### config.mk
export PLATFORM = asap7
export DESIGN_NAME = serial_adder_flat
export DESIGN_NICKNAME = d
export VERILOG_FILES = /design/src/rtl/serial_adder_pkg.sv /design/src/rtl/serial_adder_if.sv /design/src/rtl/serial_adder_fa_cell.sv /design/src/rtl/serial_adder.sv /design/src/flat_wrapper.sv
export SDC_FILE = /design/constraint.sdc
export NUM_CORES = 1
export LEC_CHECK = 0
export CAP_MARGIN = 0
export CORE_AREA = 1 1 10.4 10.6
export CORNER = WC
export DETAILED_ROUTE_END_ITERATION = 6
export DIE_AREA = 0 0 11.4 11.6
export DONT_BUFFER_PORTS = 1
export GPL_TIMING_DRIVEN = 1
export MAX_ROUTING_LAYER = M5
export PLACE_DENSITY_LB_ADDON = 0.05
export SLEW_MARGIN = 20
export SYNTH_ARGS = -nofsm -noshare
export SYNTH_HDL_FRONTEND = slang
export SYNTH_SLANG_ARGS = --single-unit
### constraint.sdc
# times in ps, capacitances in fF
create_clock -name clk -period 660 [get_ports clk]
set_input_delay 99 -clock clk [delete_from_list [all_inputs] [get_ports clk]]
set_output_delay 99 -clock clk [all_outputs]
set_load 5 [all_outputs]
### src/rtl/serial_adder_pkg.sv
// Shared types and limits for the bit-serial adder/subtractor.
package serial_adder_pkg;

  localparam int unsigned SA_W_MIN = 2;
  localparam int unsigned SA_W_MAX = 32;

  typedef enum logic [1:0] {
    SA_IDLE = 2'd0,
    SA_RUN  = 2'd1,
    SA_FIN  = 2'd2
  } sa_state_e;

  typedef struct packed {
    logic cout;
    logic ovf;
  } sa_flags_t;

endpackage

### src/rtl/serial_adder_if.sv
// Start/busy/done bus between a requester and the serial adder.
interface serial_adder_if #(
  parameter int unsigned W = 8
);
  logic         start;
  logic         sub;
  logic [W-1:0] a;
  logic [W-1:0] b;
  logic         busy;
  logic         done;
  logic [W-1:0] result;
  logic         cout;
  logic         ovf;

  modport master (
    output start, sub, a, b,
    input  busy, done, result, cout, ovf
  );

  modport slave (
    input  start, sub, a, b,
    output busy, done, result, cout, ovf
  );
endinterface

### src/rtl/serial_adder_fa_cell.sv
// 1-bit full adder built from two half adders and an OR.
module fa_cell (
  output logic s,
  output logic co,
  input  logic x,
  input  logic y,
  input  logic ci
);
  logic s1, c1, c2;

  assign s1 = x ^ y;
  assign c1 = x & y;
  assign s  = s1 ^ ci;
  assign c2 = s1 & ci;
  assign co = c1 | c2;
endmodule

### src/rtl/serial_adder.sv
// Bit-serial W-bit adder/subtractor: LSB-first through one full-adder cell,
// W RUN cycles plus one FIN cycle per operation.
import serial_adder_pkg::*;

module serial_adder #(
  parameter int unsigned W = 8
) (
  input logic           clk,
  input logic           rst_n,
  serial_adder_if.slave bus
);
  localparam int unsigned CW = $clog2(W);

  if (W < SA_W_MIN || W > SA_W_MAX) begin : g_bad_w
    $error("serial_adder: W=%0d outside %0d..%0d", W, SA_W_MIN, SA_W_MAX);
  end

  sa_state_e     state_q, state_d;
  logic [W-1:0]  a_q, a_d;
  logic [W-1:0]  b_q, b_d;
  logic [W-1:0]  res_q, res_d;
  logic [CW-1:0] cnt_q, cnt_d;
  logic          carry_q, carry_d;
  sa_flags_t     flags_q, flags_d;
  logic          busy_q, busy_d;
  logic          done_q, done_d;
  logic          fa_s, fa_co;

  fa_cell u_fa (
    .s  (fa_s),
    .co (fa_co),
    .x  (a_q[0]),
    .y  (b_q[0]),
    .ci (carry_q)
  );

  // Next state: the A register doubles as the sum accumulator, since each
  // A bit is consumed in the same cycle its sum bit is shifted in.
  always_comb begin
    state_d = state_q;
    a_d     = a_q;
    b_d     = b_q;
    res_d   = res_q;
    cnt_d   = cnt_q;
    carry_d = carry_q;
    flags_d = flags_q;

    if (state_q == SA_RUN) begin
      a_d     = {fa_s, a_q[W-1:1]};
      b_d     = {1'b0, b_q[W-1:1]};
      carry_d = fa_co;
      cnt_d   = cnt_q + CW'(1);
      if (cnt_q == CW'(W - 1)) begin
        state_d      = SA_FIN;
        res_d        = {fa_s, a_q[W-1:1]};
        flags_d.cout = fa_co;
        flags_d.ovf  = carry_q ^ fa_co;
        cnt_d        = '0;
      end
    end else if (bus.start) begin
      state_d = SA_RUN;
      a_d     = bus.a;
      b_d     = bus.sub ? ~bus.b : bus.b;
      carry_d = bus.sub;
      cnt_d   = '0;
    end else begin
      state_d = SA_IDLE;
    end

    busy_d = (state_d == SA_RUN);
    done_d = (state_d == SA_FIN);
  end

  always_ff @(posedge clk or negedge rst_n) begin
    if (!rst_n) begin
      state_q <= SA_IDLE;
      a_q     <= '0;
      b_q     <= '0;
      res_q   <= '0;
      cnt_q   <= '0;
      carry_q <= 1'b0;
      flags_q <= '0;
      busy_q  <= 1'b0;
      done_q  <= 1'b0;
    end else begin
      state_q <= state_d;
      a_q     <= a_d;
      b_q     <= b_d;
      res_q   <= res_d;
      cnt_q   <= cnt_d;
      carry_q <= carry_d;
      flags_q <= flags_d;
      busy_q  <= busy_d;
      done_q  <= done_d;
    end
  end

  assign bus.busy   = busy_q;
  assign bus.done   = done_q;
  assign bus.result = res_q;
  assign bus.cout   = flags_q.cout;
  assign bus.ovf    = flags_q.ovf;
endmodule

### src/flat_wrapper.sv
// flat-port wrapper written by rule: the top's interface ports become plain ports
module serial_adder_flat 
#(
  parameter int unsigned W = 8
)
  (clk, rst_n, bus_start, bus_sub, bus_a, bus_b, bus_busy, bus_done, bus_result, bus_cout, bus_ovf);
  serial_adder_if #(.W(W)) bus_i ();
  input logic clk;
  input logic rst_n;
  input wire logic [$bits(bus_i.start)-1:0] bus_start;
  input wire logic [$bits(bus_i.sub)-1:0] bus_sub;
  input wire logic [$bits(bus_i.a)-1:0] bus_a;
  input wire logic [$bits(bus_i.b)-1:0] bus_b;
  output wire logic [$bits(bus_i.busy)-1:0] bus_busy;
  output wire logic [$bits(bus_i.done)-1:0] bus_done;
  output wire logic [$bits(bus_i.result)-1:0] bus_result;
  output wire logic [$bits(bus_i.cout)-1:0] bus_cout;
  output wire logic [$bits(bus_i.ovf)-1:0] bus_ovf;
  assign bus_i.start = bus_start;
  assign bus_i.sub = bus_sub;
  assign bus_i.a = bus_a;
  assign bus_i.b = bus_b;
  assign bus_busy = bus_i.busy;
  assign bus_done = bus_i.done;
  assign bus_result = bus_i.result;
  assign bus_cout = bus_i.cout;
  assign bus_ovf = bus_i.ovf;
  serial_adder #(.W(W)) u_core (.clk(clk), .rst_n(rst_n), .bus(bus_i));
endmodule
## Yosys cells after proc, flatten, opt, wreduce, memory -nomap -nowiden

Index checks and enable logic that the tools add are counted.

- Bits in registers: 34
- Input port bits: 20
- Output and inout bits: 12

- $add $sub $neg: 1
- Eq/ne operators: 4
- Muxes and demuxes: 13
- Bitwise logic cells: 7
- Reductions and logical operators: 2

Operators by type and width:

| kind | count |
|---|---|
| 8-bit two-way mux | 5 |
| 3-bit two-way mux | 3 |
| 8-bit NOT | 1 |
| 2-bit by 1-bit equality test with 1-bit output, second input constant | 2 |
| 2-bit two-way mux | 2 |
| 3-bit by 1-bit adder with 3-bit output, second input constant | 1 |
| 3-bit equality test, second input constant | 1 |
| 1-bit two-way mux | 3 |
| 1-bit XOR | 3 |
| 1-bit AND | 2 |
| 2-bit equality test, second input constant | 1 |
| 2-bit AND reduction | 1 |
| 2-bit nonzero test | 1 |
| 1-bit bitwise OR | 1 |

## Longest topological paths before layout

Gate-level depths: netlist of the first run.

- Depth in word-level cells: 4
- Mapped depth: 5

## By module

A second synthesis of the first run with hierarchy kept.

- Cell total of the unflattened synthesis: 169
- Area total of the unflattened synthesis: 26.259 sq um

By module, submodules not included:

| module | times used | cells each | area each (sq um) | sequential area each (sq um) |
|---|---|---|---|---|
| serial_adder | 1 | 166 | 25.909 | 12.131 |
| fa_cell | 1 | 3 | 0.350 | 0.000 |

## Worst setup path after synthesis of the first run

No wires, ideal clock.

- Path kind: register -> register
- From: register u_core.cnt_q[1]
- To: register u_core.flags_q (netlist bit u_core.bus.cout)
- Setup time: 37.1 ps
- Arrival: 283.4 ps
- Setup slack: 339.4 ps
- Cell stages (with the launch flop): 5
- Buffers on the path: 1
- Cell sequence: DFFASRHQNx1 -> OR3x1 -> OR3x1 -> BUFx6f -> AOI21x1

- Cells in the longest elaborated chain, start to end: 2

Ends and longest elaborated chain:

| item | RTL line | RTL |
|---|---|---|
| from (decl) | serial_adder.sv:22 | `logic [CW-1:0] cnt_q, cnt_d;` |
| from (signal assigned) | serial_adder.sv:90 | `cnt_q <= cnt_d;` |
| 3-bit equality test | serial_adder.sv:53 | `if (cnt_q == CW'(W - 1)) begin` |
| 2-bit AND reduction (no line) | - |  |
| to (signal assigned) | serial_adder.sv:92 | `flags_q <= flags_d;` |
| to (decl) | serial_adder.sv:24 | `sa_flags_t flags_q, flags_d;` |

No other way between the ends.
A chain may end at the register's enable or synchronous reset.

==> flow_summary.ini, run 1 <==
[die]
core_area_um2 = 88.3
chipWidth_um = 11.4
fp.dieH_um = 11.6
start_util_pct = 29.3
io-pin-count = 32
fp-row-count = 35
design.die.area_um2 = 132

[global_route]
grt_overflow = 0
number_of_global_route_vias_before_repair = 1584
grt_max_degree = 33
grt_first_pass_wirelength_um = 826
grt_use_total_pct = 6.47

[synth]
netlist_top_cells_area = DFFASRHQNx1 (47%), XNOR2x2 (5.6%), AO221x1 (5.1%)
synth_cells = 170
yosysSeqAreaShare_pct = 46.9
synth.ff_latch_count = 32
yosys_warnings = 1
synth_area_um2 = 25.9
yosys.cell_types.count = 29
synthDominantCellAreaShare_pct = 46.9
ys_async_sr_fraction_pct = 100
synthesis.area_per_instance_um2 = 0.152
postSynth.topFlopCell = DFFASRHQNx1
cell_taking_the_most_area_after_synthesis = DFFASRHQNx1

[timing]
actual_transition_at_the_worst_max_transition_pin_ps = 219
final-setup-viol-count = 0
fmax_ghz = 2.18
finalHoldViolations = 0
slew_viol_final = 0
final_critical_path_setup_slack_ps = 201
rsz0062_at_grt = false
relSlewSlack_pct = 31.5
fin_setup_tns_ps = 0
min_period_over_period_pct = 69.6
fin_worst_hold_slack_ps = 35.4
worst_clock_skew_ps = 6.49
period_needed_ps = 459

[critical_path]
criticalPathCategory = flip-flop to flip-flop
required_time_reported_for_the_critical_path_endpoint_ps = 711
worstPathMaxFanout = 16
end_kind = flip-flop
crit_arrival_ps = 511
start_kind = flip-flop

[clock_tree]
tritoncts_num_sinks = 32
htreeDepth = 2
tritoncts = done
clk_pin_slew_ps = 45
cts-buffers-inserted = 5
postCtsSetupBuffers = 0
insertion_delay_ps = 74
cts_max_path_buffers = 2
clockRootBuffer = BUFx2

[placed_design]
io_buffer_count = 0
numPlacedInstances = 261
detailedPlace.worstSlack_ps = 196
gp_routability_congestion = 0.545
dp_hpwl_um = 359

[finish]
most-common-layout-cells = DFFASRHQNx1 (32), TIEHIx1 (32), INVx1 (27), AND4x1 (11), NOR2x1 (11)
flow.area_growth_from_synthesis_pct = 13.4
finish.cell_count_without_fillers = 269
num_antenna_cells = 0
finalNetCount = 220
drive_gt1_share_pct = 21.1

[routing]
detail_route.wirelength_um = 513
post-route-drc-count = 0
routed-via-count = 1600
drt-pass1-iter-count = 4
route.antenna.remaining_nets = 0
drt-vias-per-instance = 5.95
drt_iter0_markers = 27
post_drt_wl_per_cell_um = 1.91

[pwr]
power_total_uw = 242
peakVddDrop_mv = 1.59
cellLeakagePower_nw = 233
pwr_density_cell_nw_per_um2 = 8270

[status]
outcome = finished clean

[hold_path]
min_path_type = primary input to flip-flop

[run]
max_cap_viol_count = 0
synth_stat cells (all sizes together), types with 2 or more instances:
| cell type | n |
|---|---|
| AO22 | 6 |
| AO21 | 2 |
| BUF | 14 |
| OR3 | 2 |
| OAI22 | 6 |
| AOI21 | 10 |
| AND4 | 11 |
| NOR2 | 11 |
| AND2 | 6 |
| INV | 29 |
| OA21 | 10 |
| AO221 | 9 |
| NAND2 | 3 |
| DFFASRHQN | 32 |
| XNOR2 | 9 |
sequential cells by signal, summed over array words and instances (netlist names):
register and count:
u_core.b_q 8, u_core.a_q 8, u_core.bus.done 1, u_core.bus.cout 1, u_core.cnt_q 3, u_core.carry_q 1, u_core.bus.result 8, u_core.bus.busy 1
u_core.bus.ovf 1
critical path: stages (launching register included):
cell and delay, ps:
DFFASRHQNx1 165, INVx1 96, OR3x1 118, INVx2 36, NOR2x1 21
worst paths after layout:
kind                                                start                                to  slack (ps)  cells past startpoint
max in group asynchronous                           rst_n         u_core.b_q[7]$_DFFE_PN0P_         548                      1
worst min-delay path                            bus_start         u_core.b_q[3]$_DFFE_PN0P_          35                      2
worst max-delay path            u_core.bus.done$_DFF_PN0_         u_core.bus.busy$_DFF_PN0_         201                      4
worst max register to register  u_core.bus.done$_DFF_PN0_         u_core.bus.busy$_DFF_PN0_         201                      4
worst min register to register  u_core.b_q[4]$_DFFE_PN0P_         u_core.b_q[3]$_DFFE_PN0P_          77                      1
min in group asynchronous                           rst_n  u_core.bus.result[4]$_DFFE_PN0P_          59                      1
stage by stage:
step                      area (um^2)  utilization (%)
after floorplan                  27.2                -
after global placement           28.2             32.0
after detailed placement         28.5             32.3
after CTS                        29.3             33.2
after global routing             29.3             33.2
final                            29.3             33.2
cells by family (layout without fill, tap and decap cells):
group / after synthesis / after routing / share of synthesized area [%]
other: 1 / 32 / 0.169
AND/OR/NAND/NOR: 35 / 35 / 12.7
flip-flops: 32 / 32 / 46.9
adder cells (fa/ha/maj): 1 / 1 / 0.789
buffers and inverters: 43 / 41 / 9.53
AO/OA/AOI/OAI: 49 / 49 / 24.3
XOR/XNOR: 9 / 9 / 5.58
power breakdown:
part           total [mW]  internal, mW  switching, mW  leakage (nW)
clock              0.0284        0.0140         0.0144          11.3
sequential         0.0979        0.0774         0.0204          80.4
combinational       0.116        0.0536         0.0626           142
total               0.242         0.145         0.0973           233
routing by layer:
metal  GRT usage, %  routed length, um  up-vias
M7                -                  0        -
M6                -                  0        0
M5             1.90                 21        0
M4             2.39                 44       19
M3             9.37                246       94
M2             10.8                202      888
M1                -                  -      599
what timing repair did:
| action | 4_1_cts | 5_1_grt |
|---|---|---|
| hold buffers | 1 | 0 |
| endpoints found under the setup margin | 0 | 0 |
| hold endpoints to repair | 32 | 0 |
| resized for setup | 0 | 0 |
area by class of cell:
| type | count | area, um^2 |
|---|---|---|
| multi-input cells | 94 | 11.2 |
| well taps | 70 | 2.04 |
| flip-flops and latches | 32 | 12.1 |
| repair buffers | 5 | 0.510 |
| tie cells | 32 | 1.40 |
| inverters | 29 | 1.30 |
| clock buffers | 7 | 0.714 |
| fillers | 431 | 59.0 |
Power figures use the tool's default switching activity.
==> run 2: changes to the inputs <==
==> constraint.sdc (replaced) <==
# times in ps, capacitances in fF
create_clock -name clk -period 390 [get_ports clk]
set_input_delay 58.5 -clock clk [delete_from_list [all_inputs] [get_ports clk]]
set_output_delay 58.5 -clock clk [all_outputs]
set_load 5 [all_outputs]
==> flow_summary.ini, run 2 (synthesis gave the netlist of run 1 again) <==
[critical_path]
criticalPathCategory = flip-flop to output pin
start_kind = flip-flop
required_time_reported_for_the_critical_path_endpoint_ps = 332
reg2reg_setup_slack_ps = 54
worstPathMaxFanout = 9
end_kind = output pin
crit_arrival_ps = 291

[hold_path]
min_path_type = primary input to flip-flop

[timing]
rsz0062_at_grt = false
min_period_over_period_pct = 89.7
actual_transition_at_the_worst_max_transition_pin_ps = 223
final-setup-viol-count = 0
fmax_ghz = 2.86
fin_worst_hold_slack_ps = 6.86
fin_setup_tns_ps = 0
worst_clock_skew_ps = 8.34
period_needed_ps = 350
relSlewSlack_pct = 30.2
slew_viol_final = 0
finalHoldViolations = 0

[global_route]
grt_max_degree = 33
grt_use_total_pct = 6.84
grt_overflow = 0
number_of_global_route_vias_before_repair = 1703
grt_first_pass_wirelength_um = 884

[routing]
drt-vias-per-instance = 5.86
post-route-drc-count = 0
drt-pass1-iter-count = 4
routed.top_layer = M5
m3WireLength_um = 254
routed-via-count = 1659
route.antenna.remaining_nets = 0
m4_length_um = 35
detail_route.wirelength_um = 542
drt_iter0_markers = 65
routedLengthm2_um = 232
post_drt_wl_per_cell_um = 1.92

[placed_design]
numPlacedInstances = 267
gp_routability_congestion = 0.536
io_buffer_count = 0
dp_hpwl_um = 370

[finish]
num_antenna_cells = 0
flow.area_growth_from_synthesis_pct = 17.4
layout.area.seq_um2 = 12.1
multi_input_area_um2 = 11.2
drive_gt1_share_pct = 26.3
finish.cell_count_without_fillers = 283
finalNetCount = 233
most-common-layout-cells = DFFASRHQNx1 (32), TIEHIx1 (32), INVx1 (27), BUFx2 (19)
count_of_fill_cells_added_during_filler_insertion = 463
post_route_utilization_pct = 34.4

[pwr]
pwr_density_cell_nw_per_um2 = 13900
cellLeakagePower_nw = 248
power_total_uw = 421
peakVddDrop_mv = 2.45

[die]
fp-row-count = 35
core_area_um2 = 88.3
design.die.area_um2 = 132
start_util_pct = 29.3
fp.dieH_um = 11.6
io-pin-count = 32
chipWidth_um = 11.4

[clock_tree]
htreeDepth = 2
cts-buffers-inserted = 5
tritoncts = done
cts_max_path_buffers = 2
tritoncts_num_sinks = 32
clk_pin_slew_ps = 50
clockRootBuffer = BUFx2
insertion_delay_ps = 78
ctsResizeCount = 0

[status]
outcome = finished clean

[run]
max_cap_viol_count = 0
run 2: changes by cell type in the layout (fill, tap and decap cells not counted):
| cell | previous run | this run |
|---|---|---|
| BUFx2 | 8 | 19 |
| BUFx3 | 0 | 2 |
| INVx3 | 0 | 1 |
run 2: through the flow:
stage / setup WS (ps) / cell area [um^2]
2_1_floorplan: 69.4 / 27.2
3_3_place_gp: 58.5 / 29.0
3_5_place_dp: 55.8 / 29.0
4_1_cts: 37.7 / 30.1
5_1_grt: 27.7 / 30.4
6_report: 40.3 / 30.4
run 2: power breakdown:
part | switching (mW) | total, mW | internal (mW)
combinational | 0.115 | 0.210 | 0.0954
sequential | 0.0279 | 0.159 | 0.131
clock | 0.0276 | 0.0522 | 0.0246
total | 0.170 | 0.421 | 0.251
run 2: critical path: stages, from the launching register on:
cell	delay (ps)
DFFASRHQNx1	118
INVx2	48
BUFx6f	47
run 2: area by class of cell:
| cell class | instances | area share, % |
|---|---|---|
| flip-flops and latches | 32 | 39.9 |
| well taps | 70 | 6.72 |
| clock inverters | 1 | 0.240 |
| repair buffers | 18 | 4.90 |
| inverters | 29 | 4.27 |
| clock buffers | 7 | 2.35 |
| tie cells | 32 | 4.61 |
| multi-input cells | 94 | 37.0 |
run 2: layer usage:
metal	GRT usage (%)	vias up
M3	10.1	71
M5	1.90	0
M1	-	626
M4	2.01	22
M2	11.7	940
M7	-	-
M6	-	0
run 2: worst paths after layout:
path | to | depth (start not counted) | startpoint
min in group asynchronous | u_core.bus.result[5]$_DFFE_PN0P_ | 1 | rst_n
hold / removal | u_core.a_q[3]$_DFFE_PN0P_ | 2 | bus_a[3]
hold reg to reg | u_core.b_q[4]$_DFFE_PN0P_ | 1 | u_core.b_q[5]$_DFFE_PN0P_
max in group asynchronous | u_core.b_q[7]$_DFFE_PN0P_ | 1 | rst_n
setup reg to reg | u_core.bus.ovf$_DFFE_PN0P_ | 5 | u_core.carry_q$_DFFE_PN0P_
setup / recovery | bus_busy | 2 | u_core.bus.busy$_DFF_PN0_
run 2: what timing repair did:
item                                   in CTS  in global routing
endpoints found under the hold margin      43                  4
setup buffers                               0                  0
hold buffers                                4                  4
==> run 3: changes to the inputs <==
--- a/config.mk
+++ b/config.mk
@@ -6,10 +6,13 @@
 export NUM_CORES = 1
 export LEC_CHECK = 0
 export CAP_MARGIN = 0
-export CORE_AREA = 1 1 10.4 10.6
+export CELL_PAD_IN_SITES_DETAIL_PLACEMENT = 1
+export CELL_PAD_IN_SITES_GLOBAL_PLACEMENT = 2
+export CORE_AREA = 1 1 9.4 9.6
 export CORNER = WC
+export CTS_CLUSTER_SIZE = 40
 export DETAILED_ROUTE_END_ITERATION = 6
-export DIE_AREA = 0 0 11.4 11.6
+export DIE_AREA = 0 0 10.4 10.6
 export DONT_BUFFER_PORTS = 1
 export GPL_TIMING_DRIVEN = 1
 export MAX_ROUTING_LAYER = M5
==> flow_summary.ini, run 3 (synthesis gave the netlist of run 1 again) <==
[pwr]
power.combinational.fraction_pct = 51.2
pwr_density_cell_nw_per_um2 = 14100
intPower_uw = 258
power_total_uw = 431
netSwitchingFraction_pct = 39.9
power_frac_seq_pct = 37.0
peakVddDrop_mv = 2.48
cellLeakagePower_nw = 257
power.share.clock_pct = 11.9
switching_component_of_the_power_uw = 172

[routing]
m4_length_um = 32
route.antenna.remaining_nets = 0
routed.top_layer = M5
drt-pass1-iter-count = 2
routedLengthm2_um = 222
drt_iter0_markers = 46
post_drt_wl_per_cell_um = 1.83
m3WireLength_um = 241
drt-vias-per-instance = 6.13
routed-via-count = 1723
post-route-drc-count = 0
detail_route.wirelength_um = 513

[critical_path]
crit-reg2reg-launch = u_core.bus.busy$_DFF_PN0_
startpoint_of_the_worst_setup_timing_path = u_core.bus.busy$_DFF_PN0_
criticalPathCategory = flip-flop to output pin
start_kind = flip-flop
end_kind = output pin
crit_arrival_ps = 317
required_time_reported_for_the_critical_path_endpoint_ps = 332
worstPathMaxFanout = 12

[hold_path]
hold_path_startpoint = bus_sub
min_path_type = primary input to flip-flop

[placed_design]
gp_routability_congestion = 0.526
placed_instance_area_um2 = 28.8
io_buffer_count = 0
dp_hpwl_um = 360
detailedPlace.worstSlack_ps = 53.1

[finish]
finalNetCount = 239
drive_gt1_share_pct = 28.3
flow.area_growth_from_synthesis_pct = 18.5
num_antenna_cells = 0
most-common-layout-cells = DFFASRHQNx1 (32), TIEHIx1 (32), INVx1 (27), BUFx2 (25)
count_of_fill_cells_added_during_filler_insertion = 453
fin_area_um2 = 30.6

[timing]
final-setup-viol-count = 0
fin_setup_tns_ps = 0
finalHoldViolations = 0
fmax_ghz = 2.66
period_needed_ps = 376
actual_transition_at_the_worst_max_transition_pin_ps = 220
final_critical_path_setup_slack_ps = 14.1
worst_clock_skew_ps = 9.40
relSlewSlack_pct = 31.1
rsz0062_at_grt = false
min_period_over_period_pct = 96.4
slew_viol_final = 0

[global_route]
number_of_global_route_vias_before_repair = 1659
grt_use_total_pct = 7.72
grt_overflow = 0
grt_first_pass_wirelength_um = 820
grt_max_degree = 33

[die]
fp-row-count = 31
fp.dieH_um = 10.6
design.die.area_um2 = 110
start_util_pct = 36.9
core_area_um2 = 70.1
chipWidth_um = 10.4
io-pin-count = 32

[run]
max_cap_viol_count = 0

[clock_tree]
clk_pin_slew_ps = 52
htreeDepth = 2
insertion_delay_ps = 77
tritoncts_num_sinks = 32
cts-buffers-inserted = 5
clockRootBuffer = BUFx2
tritoncts = done
cts_max_path_buffers = 2

[status]
outcome = finished clean
-- run 3: metal layers --
layer,vias to the layer above,global-route usage [%]
M7,-,-
M6,0,-
M5,0,2.54
M4,19,2.10
M3,78,10.8
M2,988,13.8
M1,638,-
-- run 3: worst paths after layout --
kind	to	slack [ps]	cells past startpoint
worst min-delay path	u_core.carry_q$_DFFE_PN0P_	5	2
worst min register to register	u_core.b_q[0]$_DFFE_PN0P_	80	1
max in group asynchronous	u_core.bus.busy$_DFF_PN0_	321	1
min in group asynchronous	u_core.bus.result[2]$_DFFE_PN0P_	15	1
worst max register to register	u_core.b_q[7]$_DFFE_PN0P_	41	5
worst max-delay path	bus_busy	14	3
-- run 3: cell type report --
class | count | area (um^2) | area share, %
Timing Repair Buffer | 24 | 1.98 | 6.47
Clock inverter | 1 | 0.0729 | 0.238
Clock buffer | 7 | 0.714 | 2.33
Inverter | 29 | 1.31 | 4.28
Tap cell | 62 | 1.81 | 5.90
Sequential cell | 32 | 12.1 | 39.6
Tie cell | 32 | 1.40 | 4.57
Multi-Input combinational cell | 94 | 11.2 | 36.6
-- run 3: metrics by stage --
| stage | hold slack, ps | std cells | utilization (%) |
|---|---|---|---|
| 2_1_floorplan | 30.3 | 201 | - |
| 3_3_place_gp | 31.2 | 259 | 41.1 |
| 3_5_place_dp | 31.2 | 259 | 41.1 |
| 4_1_cts | 1.28 | 269 | 42.5 |
| 5_1_grt | 0.142 | 281 | 43.7 |
| 6_report | 5.36 | 281 | 43.7 |
-- run 3: worst max-delay path, stage by stage, from the launching register on --
cell and delay, ps:
DFFASRHQNx1 119, INVx3 40, BUFx6f 44, BUFx6f 34
-- run 3: what timing repair did --
| action | in CTS | in global routing |
|---|---|---|
| cloned | 0 | 0 |
| hold endpoints to repair | 41 | 5 |
| setup buffers | 0 | 5 |
| setup endpoints to repair | 1 | 1 |
| gates resized for setup | 1 | 0 |
| hold buffers | 2 | 7 |
-- run 3: power by group through the flow --
| stage | registers (mW) | clock network [mW] | logic (mW) |
|---|---|---|---|
| after CTS | 0.160 | 0.0521 | 0.213 |
| final | 0.159 | 0.0511 | 0.220 |
| after global routing | 0.162 | 0.0543 | 0.233 |
| after detailed placement | 0.162 | 0 | 0.210 |
| after global placement | 0.161 | 0 | 0.207 |
| after floorplan | 0.161 | 0 | 0.184 |
